===== config.mk =====
export PLATFORM = asap7
export DESIGN_NAME = arm_mem_arbiter
export DESIGN_NICKNAME = d
export VERILOG_FILES = /design/src/rtl/arm_mem_arbiter.sv
export SDC_FILE = /design/constraint.sdc
export NUM_CORES = 1
export LEC_CHECK = 0
export ABC_AREA = 0
export BUFFER_PORTS_ARGS = -buffer_cell BUFx3_ASAP7_75t_R
export CAP_MARGIN = 10
export CORE_ASPECT_RATIO = 2
export CORE_MARGIN = 2
export CORE_UTILIZATION = 42
export CORNER = TC
export DETAILED_ROUTE_END_ITERATION = 16
export HOLD_SLACK_MARGIN = 6.0
export PLACE_DENSITY_LB_ADDON = 0.25
export SLEW_MARGIN = 20
export SYNTH_ARGS = -nofsm -noshare
export SYNTH_HDL_FRONTEND = slang
export SYNTH_SLANG_ARGS = --single-unit

===== constraint.sdc =====
# times in ps, capacitances in fF
create_clock -name clk -period 300 [get_ports clk]
set_clock_uncertainty 15 [all_clocks]
set_input_delay 30 -clock clk [delete_from_list [all_inputs] [get_ports clk]]
set_output_delay 30 -clock clk [all_outputs]
set_load 10 [all_outputs]

===== src/rtl/arm_mem_arbiter.sv =====
// ---------------------------------------------------------------------------
// arm_mem_arbiter
//   Arbitrates one port of the dual-port ARM memory between two requesters:
//   requester 0 (core load/store path) and requester 1 (program loader/debug).
//   Round-robin on ties, req/ack handshake, one word per access. Read data and
//   the memory exception flag are captured into per-requester response
//   registers that are valid on the ack cycle and hold until the next ack.
//
// Ports
//   clk, rst              clock, asynchronous active-high reset
//   req0/1, we0/1         request and direction (1 = write), held until ack
//   addr0/1, wdata0/1     byte address and write data of each requester
//   ack0/1                one-cycle completion pulse
//   rdata0/1, err0/1      registered read data / exception of the last access
//   mem_addr/wdata/we     shared memory port (zero outside ACCESS)
//   mem_rdata, mem_excpt  combinational read data / decode exception
//   busy, gnt_id          port in use, and which requester owns it
// ---------------------------------------------------------------------------
module arm_mem_arbiter #(
    parameter int   ADDR_W      = 32,
    parameter int   DATA_W      = 32,
    parameter logic FIRST_GRANT = 1'b0
) (
    input  logic              clk,
    input  logic              rst,
    input  logic              req0,
    input  logic              req1,
    input  logic              we0,
    input  logic              we1,
    input  logic [ADDR_W-1:0] addr0,
    input  logic [ADDR_W-1:0] addr1,
    input  logic [DATA_W-1:0] wdata0,
    input  logic [DATA_W-1:0] wdata1,
    output logic              ack0,
    output logic              ack1,
    output logic [DATA_W-1:0] rdata0,
    output logic [DATA_W-1:0] rdata1,
    output logic              err0,
    output logic              err1,
    output logic [ADDR_W-1:0] mem_addr,
    output logic [DATA_W-1:0] mem_wdata,
    output logic              mem_we,
    input  logic [DATA_W-1:0] mem_rdata,
    input  logic              mem_excpt,
    output logic              busy,
    output logic              gnt_id
);

    localparam logic [1:0] IDLE   = 2'd0;
    localparam logic [1:0] ACCESS = 2'd1;
    localparam logic [1:0] RESP   = 2'd2;

    logic [1:0]        state_q, state_d;
    logic              gnt_q, gnt_d;
    logic              last_q, last_d;
    logic              ack0_q, ack0_d, ack1_q, ack1_d;
    logic [DATA_W-1:0] rdata0_q, rdata0_d, rdata1_q, rdata1_d;
    logic              err0_q, err0_d, err1_q, err1_d;

    logic              in_access;
    logic              other_req;
    logic              we_g;

    assign in_access = (state_q == ACCESS);
    // In RESP only the requester that was not just served may take the port;
    // the served requester still shows its old req for this one cycle.
    assign other_req = gnt_q ? req0 : req1;
    assign we_g      = gnt_q ? we1  : we0;

    // Response value for the served requester: an exception clears the data,
    // a clean write keeps the previous read data.
    function automatic logic [DATA_W-1:0] resp_data(input logic [DATA_W-1:0] prev,
                                                    input logic              we,
                                                    input logic              excpt,
                                                    input logic [DATA_W-1:0] rd);
        if (excpt)
            return '0;
        else if (we)
            return prev;
        else
            return rd;
    endfunction

    always_comb begin
        state_d = state_q;
        gnt_d   = gnt_q;
        unique case (state_q)
            IDLE: begin
                if (req0 || req1) begin
                    state_d = ACCESS;
                    if (req0 && req1)
                        gnt_d = ~last_q;
                    else
                        gnt_d = req1;
                end
            end
            ACCESS: state_d = RESP;
            RESP: begin
                if (other_req) begin
                    state_d = ACCESS;
                    gnt_d   = ~gnt_q;
                end else begin
                    state_d = IDLE;
                end
            end
            default: state_d = IDLE;
        endcase
    end

    always_comb begin
        last_d   = last_q;
        rdata0_d = rdata0_q;
        rdata1_d = rdata1_q;
        err0_d   = err0_q;
        err1_d   = err1_q;
        ack0_d   = in_access && !gnt_q;
        ack1_d   = in_access &&  gnt_q;
        if (in_access) begin
            last_d = gnt_q;
            if (!gnt_q) begin
                rdata0_d = resp_data(rdata0_q, we_g, mem_excpt, mem_rdata);
                err0_d   = mem_excpt;
            end else begin
                rdata1_d = resp_data(rdata1_q, we_g, mem_excpt, mem_rdata);
                err1_d   = mem_excpt;
            end
        end
    end

    always_ff @(posedge clk or posedge rst) begin
        if (rst) begin
            state_q  <= IDLE;
            gnt_q    <= FIRST_GRANT;
            last_q   <= ~FIRST_GRANT;
            ack0_q   <= 1'b0;
            ack1_q   <= 1'b0;
            rdata0_q <= '0;
            rdata1_q <= '0;
            err0_q   <= 1'b0;
            err1_q   <= 1'b0;
        end else begin
            state_q  <= state_d;
            gnt_q    <= gnt_d;
            last_q   <= last_d;
            ack0_q   <= ack0_d;
            ack1_q   <= ack1_d;
            rdata0_q <= rdata0_d;
            rdata1_q <= rdata1_d;
            err0_q   <= err0_d;
            err1_q   <= err1_d;
        end
    end

    // The port is driven only in ACCESS; since state_q resets asynchronously,
    // mem_we falls the moment rst rises, so an in-flight write never commits.
    always_comb begin
        mem_addr  = '0;
        mem_wdata = '0;
        mem_we    = 1'b0;
        if (in_access) begin
            mem_addr  = gnt_q ? addr1  : addr0;
            mem_wdata = gnt_q ? wdata1 : wdata0;
            mem_we    = we_g;
        end
    end

    assign ack0   = ack0_q;
    assign ack1   = ack1_q;
    assign rdata0 = rdata0_q;
    assign rdata1 = rdata1_q;
    assign err0   = err0_q;
    assign err1   = err1_q;
    assign busy   = (state_q != IDLE);
    assign gnt_id = gnt_q;

endmodule


==> Word level (Yosys, flattened, before mapping) <==
Index checks and enable logic that the tools add are counted.
{ "classes": {"eq_ne": 5, "mux": 16, "bitwise_logic": 2, "reduce_logical": 13} }
{ "op_table": {"columns": ["cell", "count"], "rows": [
  ["$mux W32", 6],
  ["$reduce_and A3 Y1", 3],
  ["$mux W1", 7],
  ["$ne A2 B2 Y1 const B", 3],
  ["$pmux W2 S3", 1],
  ["$reduce_and A2 Y1", 2],
  ["$reduce_bool A2 Y1", 2],
  ["$logic_and A1 B1 Y1", 3],
  ["$eq A2 B1 Y1 const B", 1],
  ["$eq A2 B2 Y1 const B", 1],
  ["$logic_not A2 Y1", 1],
  ["$mux W2", 1],
  ["$not A1 Y1", 2],
  ["$pmux W1 S2", 1],
  ["$logic_not A1 Y1", 1],
  ["$logic_or A1 B1 Y1", 1]
]} }
{ "word_totals": {"register_bits": 72, "wordCells": 45} }

==> Longest topological paths before layout <==
{ "logic_depth": {"depth_word": 4, "depth_mapped": 6, "depth_no_buf": 4} }

==> Least setup slack after synthesis <==
No wires, ideal clock.
{ "synth_path": {"kind": "register to output", "startpoint": "reg gnt_q, in the netlist gnt_id", "endpoint": "out mem_addr[23]", "arrival_time_ps": 216.6, "required_time_ps": 255.0, "path_slack_ps": 38.4, "path_stages_with_launch": 6, "path_buffers": 2, "cell_sequence": "DFFASRHQNx1 > BUFx2 > BUFx2 > AND2x2 > AO21x1 > AND2x2"} }
{ "synth_via": {"elab_chain_len": 2} }
{ "synth_rtl": {"columns": ["element", "line_no", "rtl"], "rows": [
  ["start: declaration", "54", "logic gnt_q, gnt_d;"],
  ["start signal: assignment", "143", "gnt_q <= gnt_d;"],
  ["$mux W32", "161", "mem_addr = gnt_q ? addr1 : addr0;"],
  ["$mux W32", "160", "if (in_access) begin"],
  ["end: declaration", "40", "output logic [ADDR_W-1:0] mem_addr,"]
]} }
Every way passes these cells.

==> Final worst setup path <==
{ "layout_path": {"startpoint": "reg gnt_q, in the netlist gnt_id", "endpoint": "out mem_wdata[21]"} }
{ "layout_via": {"elab_chain_len": 2} }
{ "layout_rtl": {"columns": ["element", "line_no", "rtl"], "rows": [
  ["$mux W32", "162", "mem_wdata = gnt_q ? wdata1 : wdata0;"],
  ["$mux W32", "160", null],
  ["end: declaration", "41", "output logic [DATA_W-1:0] mem_wdata,"]
]} }
Every way passes these cells.

==> impl_results.md <==
* Status: complete, but fails checks
* Violated checks: setup timing
* I/O Pins at 302
* Data arrival, critical path at 274 ps
* Switching Share at 51.8%
* Overall Power at 3.04 mW
* GP Congestion at 0.553
* Nets at 1179
* Via count at 6989
* Syn Area/Cell at 0.122 um^2
* Xor/xnor share of the synthesized area at 0%
* Top-area cell type share of the netlist area at 39.4%
* Post-Route WL at 2600 um
* Leading cell type in the layout, fill and taps excluded: BUFx3
* TritonCTS clock tree: built
* Final worst-path cycle share at 106%
* M3 wire len at 1180 um
* Seq/Total Area, Yosys at 39.4%
* Hold Path Depth at 4
* Synth Warn # at 1
* CORE AREA at 161 um^2
* Antenna cells at 0
* Final setup fails at 65
* DPL Wire Length at 1920 um
* RR Startpoint: gnt_id
* CTS Buffer Depth at 2
* Hold path startpoint: we0
* Cells on worst reg2reg path at 7
* RSZ-0062 raised after global routing: yes
* Antenna viol nets, final at 0
* Clk Tree Root Cell: BUFx4
* WL M2 at 813 um
* DRT Pass-1 Iters at 4
* Commonest cells after routing, fill and taps aside: BUFx3, AND2x2, INVx1
* Die Y-Extent at 22.2 um
* Power Density at 26600 mW/mm^2
* Min Tclk post-route at 319 ps
* Slew @ Worst Pin at 93.8 ps
* Pin count of the biggest net entering global routing at 44
* Clock H-tree levels at 3
* Routed length per instance at 2.26 um
* CP endpoint kind: primary output
* Reg2reg end: rdata1[7]
* Crit path launch type: register
* Syn Inst Count at 569
* # rows at 66
* Combinational share of power at 72.5%
* Finished Core Util at 71.2%
* Via/cell ratio at 6.08
* Register bit count reported by yosys at 72
* Pre-CTS setup slack at 26.5 ps
* Synth area leader: DFFASRHQNx1
* Sequential power share at 18.2%
* Main combinational cell family by area after synthesis: simple AND/OR/NAND/NOR gates
* Total gr overflow at 0
* # clock sinks at 72
* Critical path class: reg2out
* M4 wire len at 458 um
* Worst Hold Class: in2reg
* P_leak at 110 nW
* Critical-path maximum fanout at 17
* Synth Cell Area at 69.3 um^2
* Worst vdd ir at 8150 uV
* P_sw at 1.58 mW
* First-pass GRT wire length at 3840 um
* Total CTS buffers at 9
* Vias in the first global route at 6621
* Initial Util at 43.1%
* Fraction of layout cells with a size suffix above 1 at 55.7%
* Count of pins over their slew limit at 0
* Total track usage at 10.5%
* Internal power at 1.47 mW
* CTS clk-pin slew, worst paths at 13 ps
* Post-synthesis compound-gate area fraction at 20.4%
* # Max-Cap Violations at 0
* Simple-Gate Fraction of Synth Area at 26.9%
* Area Overhead vs Synth at 65.1%
* Worst slew margin at 70.7%
* Adder-Cell Fraction of Synth Area at 0%
* Setup ws final at -19.0 ps
* Clock Latency Late Sink at 63 ps
* CP max stage cell: DFFASRHQNx1
* Reg2reg setup slack at 6 ps
* Sum Neg Setup Slack at -970 ps
* Total die area at 290 um^2
* Hold Fails Final Rpt at 0
* Die width at 13.1 um
* I/O Buffers at 301
* Synth unique cells at 19
* Clock Power Share at 9.3%
* DRC viols at 0
* CP required at 255 ps
* Synth top area cells: DFFASRHQNx1, AND2x2, OAI21x1, OR4x1, AO21x1
* Peak per-stage delay on the critical path at 61 ps
* Hold Worst Slack at 13.6 ps
* Fillers at 793
* Hold Path End: rdata0[31]
* Peak Freq at 3.14 GHz
* Crit path cell chain: BUFx3 > INVx4 > BUFx10 > AO21x1 > AND2x2 > BUFx4f
* Initial drt markers at 145
==> routing by layer <==
layer / vias up / track usage [%] / share of wire [%]
M7: - / 0 / 0
M6: 0 / 0 / 0
M5: 0 / 3.76 / 5.8
M4: 114 / 5.27 / 18
M3: 609 / 20.5 / 45
M2: 3627 / 21.9 / 31
M1: 2639 / - / -
==> metrics by stage <==
step	area, um^2	cells
after floorplan	72.4	640
after global placement	99.9	1041
after detailed placement	99.9	1041
after CTS	114	1147
after global routing	114	1149
final	114	1149
==> power by group through the flow <==
stage,clock (mW),sequential (mW),combinational [mW]
final,0.282,0.554,2.21
after global routing,0.291,0.562,2.27
after CTS,0.284,0.553,2.20
after detailed placement,0,0.565,1.99
after global placement,0,0.563,1.98
after floorplan,0,0.546,1.54
==> synthesized netlist by cell type <==
master / count
NAND2x1: 3
BUFx2: 34
NOR2x1: 1
OR3x1: 3
BUFx6f: 8
DFFASRHQNx1: 72
OA21x2: 4
AO32x1: 1
AO21x1: 65
BUFx4f: 7
OA211x2: 1
OAI21x1: 65
INVx2: 2
AOI21x1: 2
AND2x2: 130
INVx1: 105
TIEHIx1: 1
OR2x2: 1
OR4x1: 64
==> critical path, delay by kind of cell, from the launching register on <==
kind / cells / cell delay, ps
buffers and inverters: 4 / 104
DFF: 1 / 61
and+or+nand+nor: 1 / 20
AOI/OAI and AO/OA: 1 / 20
==> cell families (layout without fill, tap and decap cells) <==
kind of cell | Yosys count | after routing
buffers and inverters | 156 | 533
AOI/OAI and AO/OA | 138 | 138
other | 1 | 72
DFF | 72 | 72
and+or+nand+nor | 202 | 202
==> area by class of cell <==
cell class / count / area (um^2) / share of cell area [%]
tap: 132 / 3.85 / 3.37
clock inverter: 1 / 0.0729 / 0.0637
inverter: 107 / 4.75 / 4.16
sequential: 72 / 27.3 / 23.9
clock buffer: 15 / 2.64 / 2.31
multi-input combinational: 340 / 33.1 / 28.9
timing repair buffer: 410 / 39.6 / 34.6
tie: 72 / 3.15 / 2.75
==> how the worst max path moves through the flow <==
stage / startpoint / endpoint / cells past startpoint / slack (ps)
after CTS: gnt_id / mem_addr[10] / 6 / -17
after detailed placement: gnt_id / mem_wdata[9] / 5 / 26
after floorplan: gnt_id / mem_addr[23] / 5 / 38
after global routing: gnt_id / mem_wdata[21] / 6 / -29
final: gnt_id / mem_wdata[21] / 6 / -19
after global placement: gnt_id / mem_addr[10] / 5 / 27
==> sequential cells by signal, summed over array words and instances, names as in the netlist <==
register,cells
gnt_id,1
rdata1,32
state_q,2
ack1,1
err0,1
err1,1
ack0,1
rdata0,32
last_q,1
==> repair_timing <==
action	in CTS	in global routing
endpoints found under the setup margin	66	67
pin swaps	3	0
gates cloned	6	2
setup buffers	5	0
hold buffers	79	0
endpoints found under the hold margin	85	0
gates resized for setup	143	11
Power figures use the tool's default switching activity.
